===== src/rtl/npc_ras_unit.sv =====
// npc_ras_unit
// Next-PC generator for the fetch stage. It holds the F-stage PC register and
// resolves the add4, branch-offset, jump-index and jump-register targets. It
// also applies the exception and eret redirects. A circular return-address
// stack (RAS) tracks call/return pairs, and a saturating counter records the
// number of return predictions that fail.
//
// Ports
//   clk, reset      rising-edge clock, synchronous active-high reset
//   stall           hold PC_F and the RAS this cycle
//   ctrl[2:0]       0=add4 1=offset 2=index 3=reg 4=ret (5-7 act as add4)
//   PC_D[31:0]      PC of the instruction in decode
//   offset[31:0]    sign-extended, pre-shifted branch offset
//   index[25:0]     J-type instr_index
//   register[31:0]  forwarded rs value
//   link            decode instruction writes a return address
//   exc_req, eret   exception redirect / return from handler
//   epc[31:0]       eret target
//   PC_F[31:0]      registered fetch PC
//   PCAdd8[31:0]    PC_D+8 (combinational)
//   ras_empty/full  RAS occupancy flags
//   ras_mispredict  ret whose RAS prediction fails (combinational)
//   mispred_cnt     saturating count of mispredicted rets
module npc_ras_unit #(
  parameter logic [31:0] RESET_PC  = 32'h0000_3000,
  parameter logic [31:0] EXC_ENTRY = 32'h0000_4180,
  parameter int          RAS_DEPTH = 8,
  parameter int          CNT_W     = 16
) (
  input  logic             clk,
  input  logic             reset,
  input  logic             stall,
  input  logic [2:0]       ctrl,
  input  logic [31:0]      PC_D,
  input  logic [31:0]      offset,
  input  logic [25:0]      index,
  input  logic [31:0]      register,
  input  logic             link,
  input  logic             exc_req,
  input  logic             eret,
  input  logic [31:0]      epc,
  output logic [31:0]      PC_F,
  output logic [31:0]      PCAdd8,
  output logic             ras_empty,
  output logic             ras_full,
  output logic             ras_mispredict,
  output logic [CNT_W-1:0] mispred_cnt
);

  localparam int             PTR_W   = (RAS_DEPTH > 1) ? $clog2(RAS_DEPTH) : 1;
  localparam logic [PTR_W:0] DEPTH_C = (PTR_W+1)'(RAS_DEPTH);

  logic [31:0]      r_pc;
  logic [PTR_W-1:0] r_top;
  logic [PTR_W:0]   r_count;
  logic [31:0]      r_ras [RAS_DEPTH];
  logic [CNT_W-1:0] r_mispred_cnt;

  logic             w_active;
  logic             w_is_ret;
  logic             w_push;
  logic             w_pop;
  logic             w_empty;
  logic             w_full;
  logic             w_mispredict;
  logic [31:0]      w_top_val;
  logic [31:0]      w_pc_add8;
  logic [31:0]      w_target;
  logic [31:0]      w_pc_next;
  logic [PTR_W-1:0] w_top_inc;
  logic [PTR_W-1:0] w_top_dec;

  // Redirects and stall suppress all RAS activity and prediction checks.
  assign w_active  = !stall && !exc_req && !eret;
  assign w_is_ret  = (ctrl == 3'd4);
  assign w_empty   = (r_count == {(PTR_W+1){1'b0}});
  assign w_full    = (r_count == DEPTH_C);
  assign w_push    = link && w_active;
  assign w_pop     = w_is_ret && w_active && !w_empty;
  assign w_top_val = r_ras[r_top];
  assign w_pc_add8 = PC_D + 32'd8;
  assign w_top_inc = r_top + PTR_W'(1);
  assign w_top_dec = r_top - PTR_W'(1);

  // An empty stack always counts as a miss, whatever its stale entry holds.
  assign w_mispredict = w_is_ret && w_active && (w_empty || (w_top_val != register));

  // Select the architectural target from the decode-stage control code.
  always_comb begin
    w_target = r_pc + 32'd4;
    case (ctrl)
      3'd0:       w_target = r_pc + 32'd4;
      3'd1:       w_target = PC_D + 32'd4 + offset;
      3'd2:       w_target = {PC_D[31:28], index, 2'b00};
      3'd3, 3'd4: w_target = register;
      default:    w_target = r_pc + 32'd4;
    endcase
  end

  // Redirect priority: exception, then eret, then stall, then normal flow.
  always_comb begin
    w_pc_next = r_pc;
    if (exc_req) begin
      w_pc_next = EXC_ENTRY;
    end else if (eret) begin
      w_pc_next = epc;
    end else if (stall) begin
      w_pc_next = r_pc;
    end else begin
      w_pc_next = w_target;
    end
  end

  // Fetch PC register.
  always_ff @(posedge clk) begin
    if (reset) begin
      r_pc <= RESET_PC;
    end else begin
      r_pc <= w_pc_next;
    end
  end

  // RAS storage. A push into a full stack overwrites the oldest slot. A
  // combined pop and push only rewrites the current top.
  always_ff @(posedge clk) begin
    if (reset) begin
      r_top   <= {PTR_W{1'b0}};
      r_count <= {(PTR_W+1){1'b0}};
      for (int i = 0; i < RAS_DEPTH; i++) begin
        r_ras[i] <= 32'd0;
      end
    end else if (w_push && w_pop) begin
      r_ras[r_top] <= w_pc_add8;
    end else if (w_push) begin
      r_ras[w_top_inc] <= w_pc_add8;
      r_top            <= w_top_inc;
      if (!w_full) begin
        r_count <= r_count + {{PTR_W{1'b0}}, 1'b1};
      end
    end else if (w_pop) begin
      r_top   <= w_top_dec;
      r_count <= r_count - {{PTR_W{1'b0}}, 1'b1};
    end
  end

  // Saturating mispredict counter.
  always_ff @(posedge clk) begin
    if (reset) begin
      r_mispred_cnt <= {CNT_W{1'b0}};
    end else if (w_mispredict && (r_mispred_cnt != {CNT_W{1'b1}})) begin
      r_mispred_cnt <= r_mispred_cnt + {{(CNT_W-1){1'b0}}, 1'b1};
    end
  end

  assign PC_F           = r_pc;
  assign PCAdd8         = w_pc_add8;
  assign ras_empty      = w_empty;
  assign ras_full       = w_full;
  assign ras_mispredict = w_mispredict;
  assign mispred_cnt    = r_mispred_cnt;

endmodule

===== config.mk =====
export PLATFORM = ihp-sg13g2
export DESIGN_NAME = npc_ras_unit
export DESIGN_NICKNAME = d
export VERILOG_FILES = /design/src/rtl/npc_ras_unit.sv
export SDC_FILE = /design/constraint.sdc
export NUM_CORES = 1
export LEC_CHECK = 0
export ABC_AREA = 1
export BUFFER_PORTS_ARGS = -buffer_cell sg13g2_buf_2
export CAP_MARGIN = 20
export CORE_ASPECT_RATIO = 0.7
export CORE_MARGIN = 20
export CORE_UTILIZATION = 54
export DETAILED_ROUTE_END_ITERATION = 8
export HOLD_SLACK_MARGIN = 0.02
export PLACE_DENSITY = 0.9
export SETUP_SLACK_MARGIN = 0.05
export SYNTH_ARGS = -nofsm -noshare
export SYNTH_HDL_FRONTEND = slang
export SYNTH_SLANG_ARGS = --single-unit

===== constraint.sdc =====
create_clock -name clk -period 2.7 [get_ports clk]
set_input_delay 0.27 -clock clk [delete_from_list [all_inputs] [get_ports clk]]
set_output_delay 0.27 -clock clk [all_outputs]
set_load 0.01 [all_outputs]

-- After elaboration in Yosys (flattened, before gate mapping)
Memory sizes are Yosys's and may differ from the RTL's. A register that Yosys moved wholly into a read port is not among the register bits.
Index checks and enable logic that the tools add are counted.
- reductions and logical operators: 21
- $add $sub $neg: 9
- multiplexer cells: 26
- eq/ne operators: 10
- bitwise logic cells: 1
- operator list (cell ; count):
    $mux W32 ; 4
    $pmux W32 S3 ; 1
    $add A32 B3 Y32 const B ; 2
    $reduce_or A32 Y1 ; 2
    $add A32 B32 Y32 ; 1
    $add A32 B4 Y32 const B ; 1
    $ne A32 B32 Y1 ; 1
    $mux W3 ; 6
    $add A16 B1 Y16 const B ; 1
    $ne A16 B16 Y1 const B ; 1
    $mux W15 ; 1
    $mux W4 ; 3
    $mux W1 ; 11
    $logic_and A1 B1 Y1 ; 8
    $eq A3 B2 Y1 const B ; 2
    $add A4 B1 Y4 const B ; 1
    $eq A4 B4 Y1 const B ; 1
    $logic_not A1 Y1 ; 4
    $logic_not A4 Y1 ; 1
    $reduce_or A2 Y1 ; 2
    $sub A4 B1 Y4 const B ; 1
    $add A3 B1 Y3 const B ; 1
    $eq A3 B1 Y1 const B ; 1
    $eq A3 B3 Y1 const B ; 1
    other kinds (9) ; 9
- bits in registers: 55
- memories: 1
- output and inout port bits: 83
- word-level logic and storage cells: 73
- RAM bits: 256
- memories (name ; words ; width ; rd ports ; clocked after Yosys merged registers in ; write ports ; line ; source):
    r_ras ; 8 ; 32 ; 1 ; 1 ; 8 ; 56 ; logic [31:0] r_ras [RAS_DEPTH];

-- Longest topological paths before layout
Gate-level depths: netlist of the first run.
- depth in word-level cells: 12
- mapped depth: 43
- depth with buffers taken out: 41

-- Worst setup path before layout of the first run
No wires, ideal clock.
- path type: input to output
- start: in PC_D[4]
- end: out PCAdd8[31]
- cell stages on the path: 41
- required time: 2.430 ns
- arrival time: 2.570 ns
- path buffers: 2
- setup slack: -0.140 ns
- cells stage by stage: buf_8 > nand2_2 > nor3_2 > nand2_2 > nor2b_2 > and2_2 > nand2_2 > nor2b_2 > nand2_2 > nor2_2 > inv_2 > nor2_2 > inv_2 > nor2_2 > inv_2 > nor2_2 > inv_2 > nor2_2 > [... 5 more ...] > nor2_2 > inv_2 > nor2_2 > inv_2 > nor2_2 > inv_2 > nor2_2 > nand2_2 > nor2b_2 > nand2_2 > nor2b_2 > inv_2 > nor2_2 > inv_2 > nor2_2 > nand2_2 > xnor2_1 > buf_8
- word-level cells in the longest chain between the ends: 1
- RTL lines (what ; line ; source):
    from (decl) ; 34 ; input logic [31:0] PC_D,
    $add A32 B4 Y32 ; 81 ; assign w_pc_add8 = PC_D + 32'd8;
    to (decl) ; 43 ; output logic [31:0] PCAdd8,
No other way between the ends.

-- Worst setup path after layout of the first run
- start: in PC_D[4]
- end: out PCAdd8[29]
Same word-level chain as after synthesis.

==> results of run 1 <==
## kinds of logic (layout without fill, tap and decap cells)
family                 after synthesis  count (layout)  synth area share
AND/OR/NAND/NOR                    938             938            0.2237
AO/OA/AOI/OAI                      686             686            0.1835
buffers and inverters              511            1064            0.1058
flip-flops                         314             314            0.4395
XOR/XNOR                           109             109           0.04520
multiplexers                         4               4          0.002073
other                                1             314         0.0002073
## flip-flops by register name, indices dropped and copies added (netlist names), named ones only
signal / flops
r_count: 4
mispred_cnt: 16
r_ras: 256
PC_F: 32
r_top: 3
## per-stage QoR
stage | setup WS, ns | instances | hold slack, ns | total power [mW] | util
2_1_floorplan | -0.1358 | 2876 | 0.2653 | 7.118 | -
3_3_place_gp | -0.3348 | 3264 | 0.2748 | 7.508 | 0.6393
3_5_place_dp | -0.4148 | 3264 | 0.2820 | 7.543 | 0.6393
4_1_cts | -0.3229 | 3413 | 0.1790 | 11.66 | 0.6934
5_1_grt | -0.8825 | 3429 | 0.1900 | 12.12 | 0.7072
6_report | -0.7409 | 3429 | 0.2165 | 11.94 | 0.7072
## cell type report
type,instances,area (µm²)
clock buffers,50,2268
fillers,2599,18490
inverters,322,1840
multi-input cells,1737,16200
flip-flops and latches,314,15390
tie cells,314,2279
repair buffers,692,6692
## cell usage after synthesis (all sizes together), types with 24 or more instances
library cell | count | area share
nor2b | 49 | 0.014
a21oi | 198 | 0.052
nand2 | 477 | 0.10
nand2b | 83 | 0.022
dfrbpq | 314 | 0.44
nand3 | 130 | 0.034
nor2 | 116 | 0.026
buf | 189 | 0.054
a221oi | 24 | 0.010
inv | 322 | 0.052
xnor2 | 68 | 0.028
o21ai | 441 | 0.11
nor3 | 40 | 0.011
xor2 | 41 | 0.017
## power by group
| part | total (mW) | switching (mW) | internal (mW) |
|---|---|---|---|
| Clock | 4.22 | 1.52 | 2.70 |
| Combinational | 1.33 | 0.849 | 0.480 |
| Sequential | 6.39 | 0.0311 | 6.36 |
## routing by layer
| metal | global-route usage | vias to the layer above | share of wire |
|---|---|---|---|
| Metal1 | - | 9940 | - |
| Metal3 | 0.2357 | 2418 | 0.40 |
| Metal5 | 0.007032 | - | 0.021 |
| Metal2 | 0.3627 | 10300 | 0.43 |
| Metal4 | 0.02218 | 148 | 0.15 |
## worst max path at each step
stage	start	endpoint	slack, ns	cells past startpoint
global placement	PC_D[4]	r_ras[6][31]	-0.33	43
CTS	PC_D[4]	PCAdd8[30]	-0.32	43
finish	PC_D[4]	PCAdd8[29]	-0.74	43
floorplan	PC_D[4]	PCAdd8[31]	-0.14	41
detailed placement	PC_D[4]	r_ras[2][31]	-0.41	43
global route	PC_D[4]	PCAdd8[30]	-0.88	43
## timing repair
action | CTS | global route
setup endpoints to repair | 43 | 205
setup buffers | 101 | 78
hold endpoints to repair | 0 | 0
pin swaps | 22 | 59
gates resized for setup | 78 | 126
## worst register-to-register path: cells and delay by family, from the launching register on
family,cells,stage delay [ns]
AO/OA/AOI/OAI,3,0.33
flip-flops,1,0.18
AND/OR/NAND/NOR,27,1.94
buffers and inverters,3,0.16
XOR/XNOR,1,0.10
==> results.cfg, run 1 <==
[run_status]
outcome = complete, but fails checks
violations = negative setup slack

[setup_path]
critical-path-max-stage-delay_ns = 0.17
r2r-end = PC_F[29]
r2r_slack_ns = -0.12
cp_max_fo = 2
r2r_start = PC_F[2]
cp-start-kind = primary input
end_kind = primary output
crit_arrival_ns = 3.17
critPathTopFamily = simple AND/OR/NAND/NOR gates
cpMaxStageDelayCell = nor3_2
cp_num_buf_inv = 17
crit_required_ns = 2.43
cp_common_cell = inv_2
reg2reg_depth = 34
path_class = primary input to primary output

[sta]
period_share = 1.274
max_freq_ghz = 0.2906
rsz0062_at_grt = yes
finalHoldViolCount = 0
setup_viol = 97
finClkSkew_ns = 0.01309
setup_ws_ns = -0.7409
final_max_slew_viol_count = 0
drv_fanout = 0
fin_crit_ns = 3.441
slew_headroom = 0.7529
worst_pin_slew_ns = 0.6196
tns_ns = -31.65

[clock_network]
hold_buffers = 0
clk_latency_ns = 0.28
clock-sinks = 314
clkTransAtPathRegs_ns = 0.02
cts_buffers = 49
clock_path_buffers = 3
cts_tree = done
ctsRootBufferMaster = buf_16
htreeDepth = 3

[drt]
drc = 0
wl_metal4_um = 17320
wl_per_cell_um = 33.08
wl_um = 113400
wl_metal2_um = 48440
vias = 22800
metal3WireLength_um = 45360
drt_iter0_drc = 2746
drtAntennaViolNets = 0
via_per_inst = 6.650
first_pass_iters = 5

[synthesis]
synth_seq_cells = 314
ys_types = 37
postSynthCellCount = 2563
yosysWarningCount = 1
synth-seq-area-share = 0.4395
synth_ff_type = dfrbpq_1
syn_area_um2 = 35000
syn_avg_cell_area_um2 = 13.66

[min_path]
holdPathEnd = PC_F[20]
whs_path_depth = 3
min_path_type = primary input to register
holdCritStartpoint = epc[20]

[die]
nWellTaps = 0
die_w_um = 344.3
rows = 55
dieArea_um2 = 87110
design.core.area_um2 = 63170
fp.dieH_um = 253.0
io_pins = 246
initial_core_util = 0.5541

[finish]
layout_commonest_cell = o21ai_1
final_nets = 3593
final_cell_area_um2 = 44670
synthToLayoutAreaGrowth_pct = 27.63
layout_common_cells = o21ai_1 (441), nand2_1 (379), buf_1 (337)
drive_above_1_share = 0.1759
diodes = 0

[place]
place.gp.congestion = 0.5875
port_buffers = 245
dpl_cell_area_um2 = 40380
dp_hpwl_um = 78130

[global_routing]
grt_start_max_net_pins = 9
grt_pass1_wl_um = 155800
grt_usage = 0.1536
grt_antenna_before_repair = 0
grt_pass1_vias = 20550
grt_overflow_total = 0

[power_and_ir_drop]
p_leak_nw = 1522
ir_drop_mv = 5.912
p_per_area_nw_per_um2 = 267.2

[run]
maxCapViolations = 0
Note: power is estimated with default switching activity, not from simulation.
==> inputs of run 2 (changes only) <==
Settings changed: RECOVER_POWER set to 25.
==> run 2 against run 1 <==
Net effect: the run still ends with negative setup slack unresolved; final cell count stayed put; sequential share of layout area up 0.087 points; first-iteration DRC count shrank 1.9%; combinational power barely moved; register-to-register slack about the same; maximum frequency increased by 0.41%; flip-flop and latch count unchanged; global-route usage stayed put; final area decreased by 0.25%; sequential power is essentially flat; critical endpoint unchanged.
==> results.cfg, run 2 (synthesis results as in run 1) <==
[finish]
diodes = 0
layout_common_cells = o21ai_1 (441), buf_1 (395), nand2_1 (379)
final_cell_area_um2 = 44560
synthToLayoutAreaGrowth_pct = 27.31
nFillCells = 2643
largest_register_ffs = 256
layout_commonest_cell = o21ai_1
final_cells = 3429
final_util = 0.7054
final_nets = 3593
drive_above_1_share = 0.1586
largest_register = r_ras

[global_routing]
metal4_usage = 0.02218
metal3_usage = 0.2357
grt_overflow_total = 0
grt_antenna_before_repair = 0
metal2_usage = 0.3627
grt_pass1_vias = 20550
grt_start_max_net_pins = 9
grt.busiest_layer = Metal2
grt_pass1_wl_um = 155800
grt_usage = 0.1536

[drt]
drtAntennaViolNets = 0
via_per_inst = 6.706
wl_per_cell_um = 33.08
wl_metal2_um = 49030
wl_metal4_um = 16940
wl_um = 113400
vias = 23000
drt_iter0_drc = 2695
metal3WireLength_um = 45150
first_pass_iters = 7
drc = 0

[min_path]
min_path_type = primary input to register
whs_path_depth = 3
holdCritStartpoint = epc[20]
holdPathEnd = PC_F[20]

[sta]
period_share = 1.269
slew_headroom = 0.7576
drv_fanout = 0
finalHoldViolCount = 0
setup_ws_ns = -0.7269
rsz0062_at_grt = yes
worst_pin_slew_ns = 0.6078
fin_crit_ns = 3.427
max_freq_ghz = 0.2918
setup_viol = 95
final_max_slew_viol_count = 0
finClkSkew_ns = 0.01271

[run_status]
outcome = complete, but fails checks
violations = negative setup slack

[run]
maxCapViolations = 0

[clock_network]
ctsRootBufferMaster = buf_16
hold_buffers = 0
htreeDepth = 3
cts_tree = done
clkTransAtPathRegs_ns = 0.02
clock-sinks = 314
clk_latency_ns = 0.28
cts_buffers = 49
clock_path_buffers = 3

[setup_path]
cp-start-kind = primary input
crit_required_ns = 2.43
critical-path-max-stage-delay_ns = 0.17
r2r-end = PC_F[29]
cp_max_fo = 2
crit_arrival_ns = 3.16
path_class = primary input to primary output
cpMaxStageDelayCell = nor3_2
reg2reg_depth = 34
cp_common_cell = inv_2
end_kind = primary output
r2r_slack_ns = -0.11
r2r_start = PC_F[2]

[die]
io_pins = 246
initial_core_util = 0.5541
die_w_um = 344.3
nWellTaps = 0
design.core.area_um2 = 63170
fp.dieH_um = 253.0
rows = 55
dieArea_um2 = 87110

[place]
port_buffers = 245
dpl_cell_area_um2 = 40380
dp_hpwl_um = 78130
place.gp.congestion = 0.5875
dp.cells = 3264

[power_and_ir_drop]
p_per_area_nw_per_um2 = 267.5
ir_drop_mv = 5.933
p_leak_nw = 1519
run 2: worst max path at each step:
stage,cells after the start,to,slack [ns],startpoint
final,43,PCAdd8[29],-0.73,PC_D[4]
after global routing,43,PCAdd8[30],-0.88,PC_D[4]
after CTS,43,PCAdd8[30],-0.32,PC_D[4]
after detailed placement,43,r_ras[2][31],-0.41,PC_D[4]
after global placement,43,r_ras[6][31],-0.33,PC_D[4]
after floorplan,41,PCAdd8[31],-0.14,PC_D[4]
run 2: where the power goes:
group | switching (mW) | internal (mW)
logic | 0.849 | 0.473
clock network | 1.51 | 2.70
registers | 0.0309 | 6.36
total | 2.39 | 9.53
run 2: stage by stage:
stage	power [mW]	worst slack [ns]	hold WS [ns]	setup TNS (ns)
finish	11.92	-0.7269	0.2173	-30.40
global route	12.12	-0.8825	0.1900	-42.40
CTS	11.66	-0.3229	0.1790	-3.679
detailed placement	7.543	-0.4148	0.2820	-14.98
global placement	7.508	-0.3348	0.2748	-11.19
floorplan	7.118	-0.1358	0.2653	-0.8618
run 2: final cells by class:
type	instances	area, µm²	area share
flip-flops and latches	314	15390	0.3454
clock buffers	50	2268	0.05090
inverters	322	1840	0.04129
multi-input cells	1737	16200	0.3635
tie cells	314	2279	0.05114
repair buffers	692	6586	0.1478
run 2: worst max-delay path: cells and delay by family:
kind                   cells  cell delay (ns)
AND/OR/NAND/NOR           26             2.01
buffers and inverters     17             0.86
run 2: metal layers:
metal   vias up  part of all wire
Metal5        -             0.020
Metal4      173              0.15
Metal3     2466              0.40
Metal2    10410              0.43
Metal1     9945                 -
run 2: repair_timing:
item,4_1_cts,5_1_grt
setup buffers,101,78
endpoints found under the setup margin,43,205
resized for setup,78,126
pin swaps,22,59
==> inputs of run 3 (changes only) <==
Settings changed: CORE_UTILIZATION 54 to 30, PLACE_DENSITY 0.9 to 0.59.
==> run 3 against run 2 <==
Net effect: the run still ends with negative setup slack unresolved; clock skew fell by 0.0023 ns; critical path depth decreased by 6; final area rose by 3.6%; flip-flop and latch count stayed put; combinational power about the same; critical endpoint is now PCAdd8[7].
==> results.cfg, run 3 (synthesis results as in run 1) <==
[sta]
setup_viol = 77
period_share = 1.263
worst_pin_slew_ns = 0.5497
fin_crit_ns = 3.409
slew_headroom = 0.7808
whs_ns = 0.2183
tns_ns = -18.85
drv_fanout = 0
rsz0062_at_grt = yes
finalHoldViolCount = 0
max_freq_ghz = 0.2933
finClkSkew_ns = 0.01045
final_max_slew_viol_count = 0
setup_ws_ns = -0.7093

[finish]
final_cell_area_um2 = 46180
layout_common_cells = buf_1 (507), o21ai_1 (441), nand2_1 (383)
final_util = 0.4047
drive_above_1_share = 0.1647
final_nets = 3735
largest_register = r_ras
layout_commonest_cell = buf_1
synthToLayoutAreaGrowth_pct = 31.94
largest_register_ffs = 256

[power_and_ir_drop]
p_per_area_nw_per_um2 = 258.0
p_leak_nw = 4464
ir_drop_mv = 7.620

[place]
port_buffers = 245
dp_hpwl_um = 89170
place_ws_ns = -0.3942
dpl_cell_area_um2 = 41320
place.gp.congestion = 0.5331

[setup_path]
end_kind = primary output
crit_required_ns = 2.43
cp-start-kind = primary input
critPathTopFamily = buffers and inverters
cp_num_buf_inv = 34
cpMaxStageDelayCell = xor2_1
path_class = primary input to primary output
cp_max_fo = 3
r2r_slack_ns = -0.48
crit_arrival_ns = 3.14
critical-path-max-stage-delay_ns = 0.14
cp_common_cell = buf_1

[run]
maxCapViolations = 0

[drt]
drc = 0
drtAntennaViolNets = 0
first_pass_iters = 5
wl_per_cell_um = 31.31
drt_iter0_drc = 1112
wl_um = 111900
vias = 20070
via_per_inst = 5.618

[die]
initial_core_util = 0.3067
fp.dieH_um = 325.8
die_w_um = 448.3
rows = 74
design.core.area_um2 = 114100
io_pins = 246
dieArea_um2 = 146000
nWellTaps = 0

[min_path]
min_path_type = primary input to register

[clock_network]
cts_buffers = 49
clock-sinks = 314
ctsRootBufferMaster = buf_16
clkTransAtPathRegs_ns = 0.03
hold_buffers = 0
cts_tree = done
clock_path_buffers = 3
clk_latency_ns = 0.28
htreeDepth = 3

[global_routing]
grt_pass1_wl_um = 158900
grt_antenna_before_repair = 3
grt_start_max_net_pins = 9
grt_pass1_vias = 20420
grt_overflow_total = 0
grt_usage = 0.09676

[run_status]
outcome = complete, but fails checks
violations = negative setup slack
run 3: cell types whose count changed in the layout (fill, tap and decap cells not counted), sizes merged:
| cell | previous run | this run |
|---|---|---|
| buf | 742 | 884 |
| antennanp | 0 | 2 |
run 3: path summary, 6_finish.rpt:
check                    start            to  cells after the start
hold reg to reg   r_ras[2][20]  r_ras[2][20]                      2
setup / recovery       PC_D[4]     PCAdd8[7]                     37
hold / removal         epc[20]      PC_F[20]                      3
setup reg to reg       PC_F[3]       PC_F[4]                     38
run 3: final cells by class:
class / count / area [µm²]
antenna: 2 / 10.89
clock buffer: 50 / 2268
fill: 7330 / 67940
inverter: 322 / 1871
multi-input combinational: 1737 / 16200
sequential: 314 / 15390
tie: 314 / 2279
timing repair buffer: 834 / 8161
run 3: what timing repair did:
| item | in CTS | in global routing |
|---|---|---|
| setup buffers | 193 | 76 |
| endpoints found under the hold margin | 0 | 0 |
| gates cloned | 0 | 0 |
| pin swaps | 13 | 35 |
| resized for setup | 63 | 154 |
| endpoints found under the setup margin | 56 | 237 |
run 3: worst register-to-register path, delay by kind of cell, from the launching register on:
family          cells  stage delay (ns)
compound gates      2             0.20
buf+inv            32             2.34
flops               1             0.19
xor+xnor            1             0.09
simple gates        3             0.22
run 3: power breakdown:
part           internal, mW  total (mW)  switching (mW)
Combinational         0.521        1.34           0.819
Sequential             6.36        6.39          0.0302
Clock                  2.70        4.18            1.49
run 3: per-layer routing:
metal / up-vias / part of all wire / GRT usage / wire length (µm)
Metal3: 661 / 0.50 / 0.1820 / 56430
Metal2: 9172 / 0.44 / 0.2014 / 49490
Metal4: 27 / 0.050 / 0.005100 / 5648
Metal1: 10210 / - / - / -
Metal5: - / 0.0028 / 0.00002304 / 312
run 3: metrics by stage:
step           total power, mW  instances
3_5_place_dp             7.643       3337
5_1_grt                  12.20       3573
2_1_floorplan            7.118       2876
4_1_cts                  11.82       3577
3_3_place_gp             7.639       3337
6_report                 11.91       3573
